**src/rtl/cpu_controller.sv**
```systemverilog
// Moore sequencer for the CPU datapath: one instruction per start strobe s.
// Drives regfile/A/B/C/status load and select strobes plus the w idle flag.
module cpu_controller #(
    parameter int VSEL_W        = 2,
    parameter bit STRICT_DECODE = 1'b1
) (
    input  logic              clk,
    input  logic              reset,
    input  logic              s,
    input  logic [2:0]        opcode,
    input  logic [1:0]        op,
    output logic              w,
    output logic [2:0]        nsel,
    output logic [VSEL_W-1:0] vsel,
    output logic              write,
    output logic              loada,
    output logic              loadb,
    output logic              asel,
    output logic              bsel,
    output logic              loadc,
    output logic              loads,
    output logic              illegal
);

    typedef enum logic [2:0] {
        S_WAIT   = 3'd0,
        S_DECODE = 3'd1,
        S_WIMM   = 3'd2,
        S_GETB   = 3'd3,
        S_EXEC   = 3'd4,
        S_WREG   = 3'd5
    } state_t;

    state_t     r_state;
    logic [2:0] r_opcode;
    logic [1:0] r_op;

    logic w_mov_imm;
    logic w_mov_reg;
    logic w_alu;
    logic w_cmp;
    logic w_mvn;
    logic w_two_src;
    logic w_one_src;
    logic w_legal;

    assign w_mov_imm = (r_opcode == 3'b110) && (r_op == 2'b10);
    assign w_mov_reg = (r_opcode == 3'b110) && (r_op == 2'b00);
    assign w_alu     = (r_opcode == 3'b101);
    assign w_cmp     = w_alu && (r_op == 2'b01);
    assign w_mvn     = w_alu && (r_op == 2'b11);
    assign w_two_src = w_alu && !w_mvn;
    assign w_one_src = w_mov_reg || w_mvn;
    assign w_legal   = w_mov_imm || w_one_src || w_two_src;

    always_ff @(posedge clk) begin
        if (!reset) begin
            r_state  <= S_WAIT;
            r_opcode <= 3'b000;
            r_op     <= 2'b00;
        end else begin
            case (r_state)
                S_WAIT: begin
                    if (s) begin
                        r_state  <= S_DECODE;
                        r_opcode <= opcode;
                        r_op     <= op;
                    end
                end
                S_DECODE: begin
                    if (w_mov_imm)
                        r_state <= S_WIMM;
                    else if (w_two_src)
                        r_state <= S_GETB;
                    else if (w_one_src)
                        r_state <= S_EXEC;
                    else
                        r_state <= S_WAIT;
                end
                S_WIMM: r_state <= S_WAIT;
                S_GETB: r_state <= S_EXEC;
                S_EXEC: r_state <= w_cmp ? S_WAIT : S_WREG;
                S_WREG: r_state <= S_WAIT;
                default: r_state <= S_WAIT;
            endcase
        end
    end

    // DECODE doubles as the first operand fetch (Rn into A, or Rm into B).
    always_comb begin
        w       = 1'b0;
        nsel    = 3'b000;
        vsel    = '0;
        write   = 1'b0;
        loada   = 1'b0;
        loadb   = 1'b0;
        asel    = 1'b0;
        bsel    = 1'b0;
        loadc   = 1'b0;
        loads   = 1'b0;
        illegal = 1'b0;
        case (r_state)
            S_WAIT: w = 1'b1;
            S_DECODE: begin
                if (w_two_src) begin
                    nsel  = 3'b100;
                    loada = 1'b1;
                end else if (w_one_src) begin
                    nsel  = 3'b001;
                    loadb = 1'b1;
                end else if (!w_legal) begin
                    illegal = STRICT_DECODE;
                end
            end
            S_WIMM: begin
                nsel  = 3'b100;
                vsel  = VSEL_W'(1);
                write = 1'b1;
            end
            S_GETB: begin
                nsel  = 3'b001;
                loadb = 1'b1;
            end
            S_EXEC: begin
                asel  = w_one_src;
                loads = w_cmp;
                loadc = !w_cmp;
            end
            S_WREG: begin
                nsel  = 3'b010;
                write = 1'b1;
            end
            default: ;
        endcase
        // An abandoned instruction must not touch any register.
        if (!reset) begin
            write   = 1'b0;
            loada   = 1'b0;
            loadb   = 1'b0;
            loadc   = 1'b0;
            loads   = 1'b0;
            illegal = 1'b0;
        end
    end

endmodule

```
**config.mk**
```make
export PLATFORM = asap7
export DESIGN_NAME = cpu_controller
export DESIGN_NICKNAME = d
export VERILOG_FILES = /design/src/rtl/cpu_controller.sv
export SDC_FILE = /design/constraint.sdc
export NUM_CORES = 1
export LEC_CHECK = 0
export ABC_AREA = 1
export ABC_CLOCK_PERIOD_IN_PS = 210
export BUFFER_PORTS_ARGS = -buffer_cell BUFx2_ASAP7_75t_R
export CAP_MARGIN = 5
export CORE_UTILIZATION = 35
export CORNER = TC
export DETAILED_ROUTE_END_ITERATION = 6
export MAX_ROUTING_LAYER = M5
export PLACE_DENSITY = 0.66
export SLEW_MARGIN = 30
export SYNTH_ARGS = -nofsm -noshare
export SYNTH_HDL_FRONTEND = slang
export SYNTH_SLANG_ARGS = --single-unit
```
**constraint.sdc**
```tcl
# times in ps, capacitances in fF
create_clock -name clk -period 210 [get_ports clk]
set_clock_uncertainty 20 [all_clocks]
set_input_delay 21 -clock clk [delete_from_list [all_inputs] [get_ports clk]]
set_output_delay 21 -clock clk [all_outputs]
set_load 5 [all_outputs]
```
**asap7_excerpts/config.mk**
```make
# From asap7/config.mk (excerpt)
# The design's config.mk overrides what is set with ?=.
export DONT_USE_CELLS          = *x1p*_ASAP7* *xp*_ASAP7*
export DONT_USE_CELLS          += SDF* ICG*
export IO_PLACER_H             ?= M4
export IO_PLACER_V             ?= M5
export PLACE_DENSITY ?= 0.60
export MIN_ROUTING_LAYER       ?= M2
export MIN_CLK_ROUTING_LAYER   ?= M4
export MAX_ROUTING_LAYER       ?= M7
```
**asap7_excerpts/tech.lef**
```lef
# From asap7/lef/asap7_tech_1x_201209.lef (excerpt)
LAYER M1
  TYPE ROUTING ;
  DIRECTION VERTICAL ;
  PITCH 0.036 ;
  WIDTH 0.018 ;
END M1
LAYER M2
  TYPE ROUTING ;
  DIRECTION HORIZONTAL ;
  WIDTH 0.018 ;
  PITCH 0.045 0.036 ;
END M2
LAYER M3
  TYPE ROUTING ;
  DIRECTION VERTICAL ;
  PITCH 0.036 ;
  WIDTH 0.018 ;
END M3
LAYER M4
  TYPE ROUTING ;
  DIRECTION HORIZONTAL ;
  PITCH 0.048 ;
  WIDTH 0.024 ;
END M4
LAYER M5
  TYPE ROUTING ;
  DIRECTION VERTICAL ;
  PITCH 0.048 ;
  WIDTH 0.024 ;
END M5
LAYER M6
  TYPE ROUTING ;
  DIRECTION HORIZONTAL ;
  PITCH 0.064 ;
  WIDTH 0.032 ;
END M6
LAYER M7
  TYPE ROUTING ;
  DIRECTION VERTICAL ;
  PITCH 0.064 ;
  WIDTH 0.032 ;
  TYPE ROUTING ;
  DIRECTION VERTICAL ;
END M7
# From asap7/lef/asap7sc7p5t_28_R_1x_220121a.lef (excerpt)
SITE asap7sc7p5t
  CLASS CORE ;
  SIZE 0.054 BY 0.270 ;
END asap7sc7p5t
```
**asap7_excerpts/setRC.tcl**
```tcl
# From asap7/setRC.tcl (excerpt)
# Resistance in kohm and capacitance in fF, per um of wire. Final timing uses extracted values instead.
set_layer_rc -layer M2 -resistance 4.62311E-02 -capacitance 1.84542E-01
set_layer_rc -layer M3 -resistance 3.63251E-02 -capacitance 1.53955E-01
set_layer_rc -layer M4 -resistance 2.03083E-02 -capacitance 1.89434E-01
set_layer_rc -layer M5 -resistance 1.93005E-02 -capacitance 1.71593E-01
set_layer_rc -layer M6 -resistance 1.18619E-02 -capacitance 1.76146E-01
set_layer_rc -layer M7 -resistance 1.25311E-02 -capacitance 1.47030E-01
set_wire_rc -signal -resistance 3.23151E-02 -capacitance 1.73323E-01
set_wire_rc -clock -resistance 5.13971E-02 -capacitance 1.44549E-01
```
**asap7_excerpts/cells.lib**
```liberty
/* Excerpt of the cell library that the flow read, with its values unchanged. Cells: for some kinds
   of gate, the type with the most instances after synthesis of run 1. It also covers part of the
   worst setup path after synthesis of run 1. Delay tables are given for some arcs of that path.
   Further tables are examples, with their first few index points only. All files have the units and
   conditions of the first. Everything else is left out. */
/* asap7/lib/NLDM/asap7sc7p5t_AO_RVT_TT_nldm_211120.lib.gz */
library (asap7sc7p5t_AO_RVT_TT_nldm_211120) {
  delay_model : table_lookup;
  capacitive_load_unit (1,ff);
  leakage_power_unit : "1pW";
  time_unit : "1ps";
  voltage_unit : "1V";
  nom_temperature : 25;
  nom_voltage : 0.7;
  operating_conditions (PVT_0P7V_25C) {
    process : 1;
    temperature : 25;
    voltage : 0.7;
  }
  cell (AOI21x1_ASAP7_75t_R) {
    area : 0.11664;
    leakage_power () {
      value : 126.959;
    }
    pin (Y) {
      direction : output;
      function : "(!A1 * !B) + (!A2 * !B)";
    }
    pin (A1) {
      direction : input;
      capacitance : 1.11252;
    }
    pin (A2) {
      direction : input;
      capacitance : 0.963289;
    }
    pin (B) {
      direction : input;
      capacitance : 1.13437;
    }
  }
}
/* asap7/lib/NLDM/asap7sc7p5t_INVBUF_RVT_TT_nldm_220122.lib.gz */
library (asap7sc7p5t_INVBUF_RVT_TT_nldm_211120) {
  cell (INVx1_ASAP7_75t_R) {
    area : 0.04374;
    leakage_power () {
      value : 51.1588;
    }
    pin (Y) {
      direction : output;
      function : "!A";
    }
    pin (A) {
      direction : input;
      capacitance : 0.619928;
    }
  }
}
/* asap7/lib/NLDM/asap7sc7p5t_SEQ_RVT_TT_nldm_220123.lib */
library (asap7sc7p5t_SEQ_RVT_TT_nldm_220123) {
  lu_table_template (delay_template_7x7) {
    variable_1 : input_net_transition;
    variable_2 : total_output_net_capacitance;
  }
  power_lut_template (passive_power_template_7x1) {
    variable_1 : input_transition_time;
  }
  cell (DFFHQNx1_ASAP7_75t_R) {
    area : 0.2916;
    leakage_power () {
      value : 229.737;
    }
    pin (QN) {
      direction : output;
      function : "IQN";
      timing () {
        related_pin : "CLK";
        timing_sense : non_unate;
        timing_type : rising_edge;
        cell_rise (delay_template_7x7) {
          index_1 ("5, 10, 20, 40, 80, 160, 320");
          index_2 ("0.72, 1.44, 2.88, 5.76, 11.52, 23.04, 46.08");
          values ( \
            "46.8856, 51.7585, 59.6949, 73.0025, 96.6372, 142.289, 233.065", \
            "48.6113, 53.4897, 61.4278, 74.7336, 98.3684, 144.016, 234.801", \
            "51.8696, 56.7494, 64.6866, 77.9935, 101.628, 147.28, 238.056", \
            "57.2704, 62.1524, 70.0953, 83.3979, 107.046, 152.682, 243.462", \
            "64.7174, 69.5804, 77.5282, 90.8352, 114.478, 160.117, 250.894", \
            "74.8327, 79.7006, 87.6505, 100.964, 124.6, 170.263, 261.046", \
            "88.0252, 92.9301, 100.866, 114.184, 137.832, 183.475, 274.383" \
          );
        }
      }
    }
    pin (CLK) {
      direction : input;
      capacitance : 0.474736;
      internal_power () {
        when : "(!D * !QN)";
        fall_power (passive_power_template_7x1) {
          index_1 ("5, 10, 20");
          values ( \
            "0.573837, 0.570405, 0.564506" \
          );
        }
      }
    }
    pin (D) {
      direction : input;
      capacitance : 0.558822;
    }
    ff (IQN,IQNN) {
      clocked_on : "CLK";
      next_state : "!D";
    }
  }
}
/* asap7/lib/NLDM/asap7sc7p5t_SIMPLE_RVT_TT_nldm_211120.lib.gz */
library (asap7sc7p5t_SIMPLE_RVT_TT_nldm_211120) {
  lu_table_template (delay_template_7x7_x1) {
    variable_1 : input_net_transition;
    variable_2 : total_output_net_capacitance;
  }
  cell (NOR2x1_ASAP7_75t_R) {
    area : 0.08748;
    leakage_power () {
      value : 82.0628;
    }
    pin (Y) {
      direction : output;
      function : "(!A * !B)";
      timing () {
        related_pin : "B";
        timing_sense : negative_unate;
        timing_type : combinational;
        cell_fall (delay_template_7x7_x1) {
          index_1 ("5, 10, 20, 40, 80, 160, 320");
          index_2 ("0.72, 1.44, 2.88, 5.76, 11.52, 23.04, 46.08");
          values ( \
            "7.43746, 9.9339, 14.7059, 24.0768, 42.7838, 80.1094, 154.764", \
            "9.06089, 11.5417, 16.4448, 25.7787, 44.5342, 81.8424, 156.466", \
            "11.6821, 14.8341, 19.867, 29.299, 48.0189, 85.2409, 159.968", \
            "15.2783, 19.5744, 26.2043, 36.3938, 55.0684, 92.5107, 166.811", \
            "20.1884, 25.9605, 35.1044, 48.7026, 69.7167, 107.044, 181.205", \
            "26.9752, 34.8514, 47.2917, 66.0905, 94.0984, 135.964, 210.14", \
            "36.3657, 47.0843, 63.6853, 89.4632, 127.108, 184.665, 268.804" \
          );
        }
      }
    }
    pin (A) {
      direction : input;
      capacitance : 1.00136;
    }
    pin (B) {
      direction : input;
      capacitance : 1.01718;
    }
  }
}
```
[Use of the excerpt's cells after synthesis of run 1]
Cells by type
  AOI21x1: number 10, area of all instances 1.166 µm²
  INVx1: number 10, area of all instances 0.437 µm²
  DFFHQNx1: number 8, area of all instances 2.333 µm²
  NOR2x1: number 8, area of all instances 0.700 µm²
  types not in the excerpt (18): number 37, area of all instances 3.587 µm²
  total: number 73, area of all instances 8.223 µm²

[Cell delays on the worst setup path before layout of run 1]
No wires, ideal clock.
Start of the path
  path kind: reg2out
  clock arrival at the launching flip-flop: 0.0 ps
Arcs
  DFFHQNx1: pins CLK->QN, edges rise->rise, input transition 0.0 ps, fanout 5, load 4.09 fF, cell delay 63.5 ps, output arrival 63.5 ps
  NOR2x1: pins B->Y, edges rise->fall, input transition 47.1 ps, fanout 2, load 1.77 fF, cell delay 22.3 ps, output arrival 85.9 ps
  INVx1: pins A->Y, edges fall->rise, input transition 24.1 ps, fanout 1, load 0.59 fF, cell delay 11.7 ps, output arrival 97.6 ps
  AND3x1: pins A->Y, edges rise->rise, input transition 12.6 ps, fanout 4, load 3.16 fF, cell delay 35.3 ps, output arrival 132.9 ps
  INVx1: pins A->Y, edges rise->fall, input transition 33.4 ps, fanout 2, load 1.98 fF, cell delay 18.7 ps, output arrival 151.5 ps
  NOR2x1: pins B->Y, edges fall->rise, input transition 20.9 ps, fanout 1, load 5.00 fF, cell delay 30.2 ps, output arrival 181.8 ps
At the end point
  arrival: 181.8 ps
  data required time: 169.0 ps
  slack: -12.8 ps

==> summary.txt, run 1 <==
Status
  • Status: complete, but fails checks
  • Violated checks: negative setup slack

Floorplan
  • Initial Utilization: 37.3%
  • Die Height: 6.85 um
  • I/O pins: 22
  • FP Rows: 17
  • Core ar.: 22.1 um^2
  • Die width: 6.85 um
  • Die ar.: 46.9 um^2

Synth
  • Syn avg cell area: 0.113 um^2
  • Synth top area share: 28.4%
  • Yosys top cell by area: DFFHQNx1
  • Cell Area, Synth: 8.22 um^2
  • Largest cells by area after synthesis: DFFHQNx1, AOI21x1, NOR2x1
  • Yosys warning total: 1
  • Yosys cell types: 22
  • Synthesized instance count: 73
  • Sequential element share of the synthesized area: 28.4%
  • Seq cells post-synth: 8

Layout
  • Ratio of cells with drive above 1 in the final layout: 66.7%
  • Nets: 139
  • Multi-input logic area: 5.69 um^2
  • Area growth, synth to finish: 89.4%
  • Number of diodes: 0
  • Final core utilization: 70.6%
  • Post-route insts no fill: 163
  • Filler Cell Count: 119
  • Register area: 2.33 um^2

Placement
  • Pre-CTS setup slack: -26.4 ps
  • Placed insts: 140
  • RD Place Congestion: 0.508
  • I/O Buffers: 19
  • Post-DP HPWL: 131 um

Setup path
  • Critical Path AT: 231 ps
  • Worst reg2reg path startpoint: r_state[2]
  • Worst reg2reg endpoint: r_op[1]
  • Worst Path Max Fanout: 3
  • Crit path kind: flop to output port
  • Reg2Reg Depth: 7
  • CP endpoint kind: output port
  • Startpoint Class: flop
  • FF-to-FF setup slack: -31 ps
  • CP Data Required Time: 169 ps

Detailed routing
  • M3 WL post-DR: 97 um
  • M4 wire len: 11 um
  • DRT Wirelength: 187 um
  • 1st-iter DRT viols: 7
  • M2 WL: 71 um
  • WL/cell: 1.15 um
  • DR vias: 770
  • Post-route antenna net violation count: 0
  • Drt drc: 0
  • Avg Vias per Cell: 4.72
  • Drt pass-1 iters: 2

Hold path
  • Endpoint, Worst Hold: r_opcode[1]
  • Min-Delay Startpoint: s
  • Hold Crit Depth: 3
  • Worst min path class: input pin to flop

Power
  • Peak VDD IR: 0.00330 V
  • Leakage power: 18.9 nW
  • Power per Cell Area: 9170 nW/um^2
  • Power Total: 0.143 mW

CTS
  • CTS sink count: 8
  • H-Tree Depth: 1
  • Root Buffer Master: BUFx2
  • CTS tree: built
  • Clock slew at reported path FFs: 16 ps
  • Clock latency on the worst-skew pair: 38 ps
  • Max clock buf depth: 2
  • CTS buffer count: 3

GRT
  • Number of global-route vias before repair: 802
  • Pin count of the biggest net entering global routing: 8
  • First-pass GRT wire length: 316 um
  • GRT Resource Usage Total: 6.64%
  • Grt total ovfl: 0

Run
  • Maximum Capacitance Violations: 0

STA
  • Final period util: 130%
  • Unrepaired setup endpoints after global routing: yes
  • Count of final setup violators: 19
  • Worst Tran Pin Value: 46.1 ps
  • Slew HR: 85.6%
  • FMAX: 3680 MHz
  • Final Hold Viols: 0
  • Setup TNS: -746 ps
  • Final WS setup: -62.0 ps
  • Max-slew violation count: 0
  • Post-layout minimum cycle time: 272 ps
## per-stage QoR
stage	hold WS [ps]	cell area [um^2]
4_1_cts	0.804	14.7
3_3_place_gp	26.3	12.1
5_1_grt	0.371	15.6
2_1_floorplan	7.15	8.68
3_5_place_dp	26.9	12.1
6_report	0.848	15.6
## power by group
group	total (mW)	switching, mW	internal, mW
sequential	0.0528	0.00301	0.0498
combinational	0.0598	0.0279	0.0319
clock	0.0302	0.0155	0.0146
total	0.143	0.0464	0.0963
## layer usage
layer | part of all wire [%] | track usage, %
M7 | 0 | -
M6 | 0 | -
M5 | 3.2 | 1.84
M4 | 5.9 | 2.14
M3 | 52 | 10.8
M2 | 38 | 9.99
## layout by cell type, fill, tap and decap left out
master / count
DFFHQNx1: 8
AO21x2: 2
TIELOx1: 2
AND2x2: 4
NOR2x2: 3
AND4x2: 1
OAI21x1: 2
AO21x1: 1
INVx1: 7
OR3x1: 1
NOR3x1: 1
BUFx6f: 17
BUFx2: 17
AOI21x1: 10
INVx2: 6
AND3x4: 4
NAND2x2: 4
OA21x2: 4
NAND2x1: 3
NAND3x1: 1
NOR2x1: 6
AND3x1: 1
BUFx3: 24
## worst max path at each step
stage	start	endpoint	cells past startpoint
after CTS	r_opcode[1]	loadb	7
final	r_opcode[1]	loadb	7
after global placement	r_opcode[1]	illegal	6
after global routing	r_opcode[1]	loadb	7
after floorplan	r_opcode[1]	loadb	6
after detailed placement	r_opcode[1]	illegal	6
## cell families after synthesis
| group | count (synthesis) | synth area share [%] |
|---|---|---|
| other | 1 | 0.532 |
| buffers and inverters | 17 | 12.4 |
| DFF | 8 | 28.4 |
| and+or+nand+nor | 28 | 33.5 |
| AOI/OAI and AO/OA | 19 | 25.2 |
## registers in the layout, indices dropped and copies added (netlist names)
name / cells
r_opcode: 3
r_state: 3
r_op: 2
## worst max-delay path, stage by stage (launching register included)
cell and delay, ps:
DFFHQNx1 60, BUFx3 24, NOR3x1 16, NAND2x1 17
NAND2x1 15, AOI21x1 21, NOR2x1 14, BUFx3 26
## cell usage after synthesis, drive strengths merged
cell / n
TIELO: 1
INV: 13
AND2: 4
BUF: 4
NAND3: 1
AO21: 3
NOR3: 1
OR3: 1
AND3: 5
NOR2: 9
OA21: 4
DFFHQN: 8
AOI21: 10
NAND2: 6
OAI21: 2
AND4: 1
## layout make-up
type,instances,area share (%)
Timing Repair Buffer,55,36.0
Multi-Input combinational cell,48,36.5
Tie cell,2,0.562
Sequential cell,8,15.0
Inverter,13,4.21
Clock buffer,3,1.40
Tap cell,34,6.37
## repair_timing
action | in CTS | in global routing
setup buffers | 5 | 8
hold buffers | 6 | 1
cloned | 1 | 0
pin swaps | 9 | 13
gates resized for setup | 41 | 4
endpoints found under the hold margin | 5 | 1
endpoints found under the setup margin | 18 | 20
No activity file was read; power rests on OpenSTA's default activity.
==> run 2: changes to the inputs <==
--- a/config.mk
+++ b/config.mk
@@ -6,7 +6,6 @@
 export NUM_CORES = 1
 export LEC_CHECK = 0
 export ABC_AREA = 1
-export ABC_CLOCK_PERIOD_IN_PS = 210
 export BUFFER_PORTS_ARGS = -buffer_cell BUFx2_ASAP7_75t_R
 export CAP_MARGIN = 5
 export CORE_UTILIZATION = 35
@@ -14,6 +13,8 @@
 export DETAILED_ROUTE_END_ITERATION = 6
 export MAX_ROUTING_LAYER = M5
 export PLACE_DENSITY = 0.66
+export REMOVE_ABC_BUFFERS = 1
+export SKIP_LAST_GASP = 1
 export SLEW_MARGIN = 30
 export SYNTH_ARGS = -nofsm -noshare
 export SYNTH_HDL_FRONTEND = slang
==> summary.txt, run 2 (synthesized netlist as in run 1, its figures left out) <==
Layout
  • Final core utilization: 67.7%
  • Ratio of cells with drive above 1 in the final layout: 62.0%
  • Commonest non-fill, non-tap cell in the layout: BUFx3
  • Area growth, synth to finish: 81.6%
  • Number of diodes: 0
  • Largest registers: r_opcode (3), r_state (3), r_op (2)
  • Most frequent cells in the layout: BUFx3, BUFx2, BUFx6f
  • Nets: 139

STA
  • Count of final setup violators: 20
  • Setup TNS: -830 ps
  • Post-layout minimum cycle time: 274 ps
  • Worst Tran Pin Value: 41.1 ps
  • Slew HR: 87.1%
  • Final WS setup: -64.0 ps
  • Hold Slack: 0.0393 ps
  • FMAX: 3650 MHz
  • Unrepaired setup endpoints after global routing: yes
  • Final Hold Viols: 0
  • Final period util: 130%
  • Max-slew violation count: 0

Floorplan
  • Die width: 6.85 um
  • Core ar.: 22.1 um^2
  • I/O pins: 22
  • Die Height: 6.85 um
  • Initial Utilization: 37.3%
  • Die ar.: 46.9 um^2
  • FP Rows: 17

Hold path
  • Min-Delay Startpoint: s
  • Endpoint, Worst Hold: r_state[0]
  • Worst min path class: input pin to flop
  • Hold Crit Depth: 4

Detailed routing
  • 1st-iter DRT viols: 30
  • WL/cell: 1.21 um
  • Avg Vias per Cell: 4.75
  • DRT Wirelength: 197 um
  • Drt pass-1 iters: 2
  • Post-route antenna net violation count: 0
  • Drt drc: 0
  • DR vias: 774

GRT
  • Pin count of the biggest net entering global routing: 8
  • Grt total ovfl: 0
  • Number of global-route vias before repair: 739
  • First-pass GRT wire length: 319 um
  • GRT Resource Usage Total: 6.84%

Placement
  • I/O Buffers: 19
  • Pre-CTS setup slack: -30.8 ps
  • RD Place Congestion: 0.521
  • Post-DP HPWL: 145 um

Power
  • Power per Cell Area: 9470 nW/um^2
  • Leakage power: 17.5 nW
  • Peak VDD IR: 0.00321 V

CTS
  • Max clock buf depth: 2
  • H-Tree Depth: 1
  • CTS sink count: 8
  • CTS tree: built
  • Clock slew at reported path FFs: 16 ps
  • Clock latency on the worst-skew pair: 38 ps
  • Root Buffer Master: BUFx2
  • CTS buffer count: 3

Setup path
  • CP endpoint kind: output port
  • FF-to-FF setup slack: -28 ps
  • Critical Path AT: 233 ps
  • CP Data Required Time: 169 ps
  • Startpoint Class: flop
  • Reg2Reg Depth: 7
  • Worst reg2reg path startpoint: r_state[2]
  • Worst reg2reg endpoint: r_op[0]
  • Worst Path Max Fanout: 3
  • Crit path kind: flop to output port

Status
  • Violated checks: negative setup slack
  • Status: complete, but fails checks

Run
  • Maximum Capacitance Violations: 0
[run 2: cell count changes in the layout (fill, tap and decap cells not counted), moves of 2 or more]
cell / before / now
BUFx3: 24 / 28
AND3x2: 0 / 2
INVx2: 6 / 4
NOR2x1: 6 / 8
AND3x4: 4 / 2
NOR2x2: 3 / 1
INVx1: 7 / 9
BUFx6f: 17 / 13
[run 2: cell type report]
type,count,area [um^2]
Fill cell,125,7.13
Sequential cell,8,2.33
Inverter,13,0.627
Tap cell,34,0.991
Tie cell,2,0.0875
Timing Repair Buffer,56,5.48
Clock buffer,3,0.219
Multi-Input combinational cell,47,5.19
[run 2: power breakdown]
group          switching (mW)  internal [mW]
Combinational          0.0263         0.0313
Clock                  0.0160         0.0146
Sequential            0.00334         0.0497
[run 2: how the worst max path moves through the flow]
stage	from	end	slack (ps)	cells past startpoint
after floorplan	r_state[2]	r_op[0]	-31	4
after global placement	r_state[0]	illegal	-26	7
after detailed placement	r_state[0]	illegal	-31	7
after CTS	r_opcode[1]	loadb	-65	7
after global routing	r_state[0]	loadb	-72	7
final	r_state[0]	loadb	-64	7
[run 2: worst max-delay path: stages, from the launching register on]
cell	delay [ps]
DFFHQNx1	60
INVx2	17
NAND2x2	19
NOR2x2	17
BUFx6f	22
AOI21x1	18
NOR2x1	13
BUFx3	26
[run 2: what timing repair did]
action | 4_1_cts | 5_1_grt
gates resized for setup | 25 | 11
setup endpoints to repair | 15 | 20
pin swaps | 6 | 10
endpoints found under the hold margin | 5 | 0
gates cloned | 0 | 0
hold buffers | 6 | 0
setup buffers | 4 | 9
[run 2: per-layer routing]
metal | up-vias | part of all wire [%] | GRT usage (%) | wire length, um
M1 | 340 | - | - | -
M2 | 389 | 37 | 10.2 | 72
M3 | 32 | 56 | 11.3 | 110
M4 | 13 | 4.6 | 2.06 | 9
M5 | 0 | 2.0 | 1.84 | 4
M6 | 0 | 0 | - | 0
M7 | - | 0 | - | 0
[run 2: stage by stage]
stage               total power [mW]  cells  instance area (um^2)
floorplan                     0.0796     70                  7.86
detailed placement            0.0997    141                  12.0
CTS                            0.135    154                  13.7
finish                         0.141    163                  14.9
global route                   0.146    163                  14.9
global placement              0.0992    141                  12.0
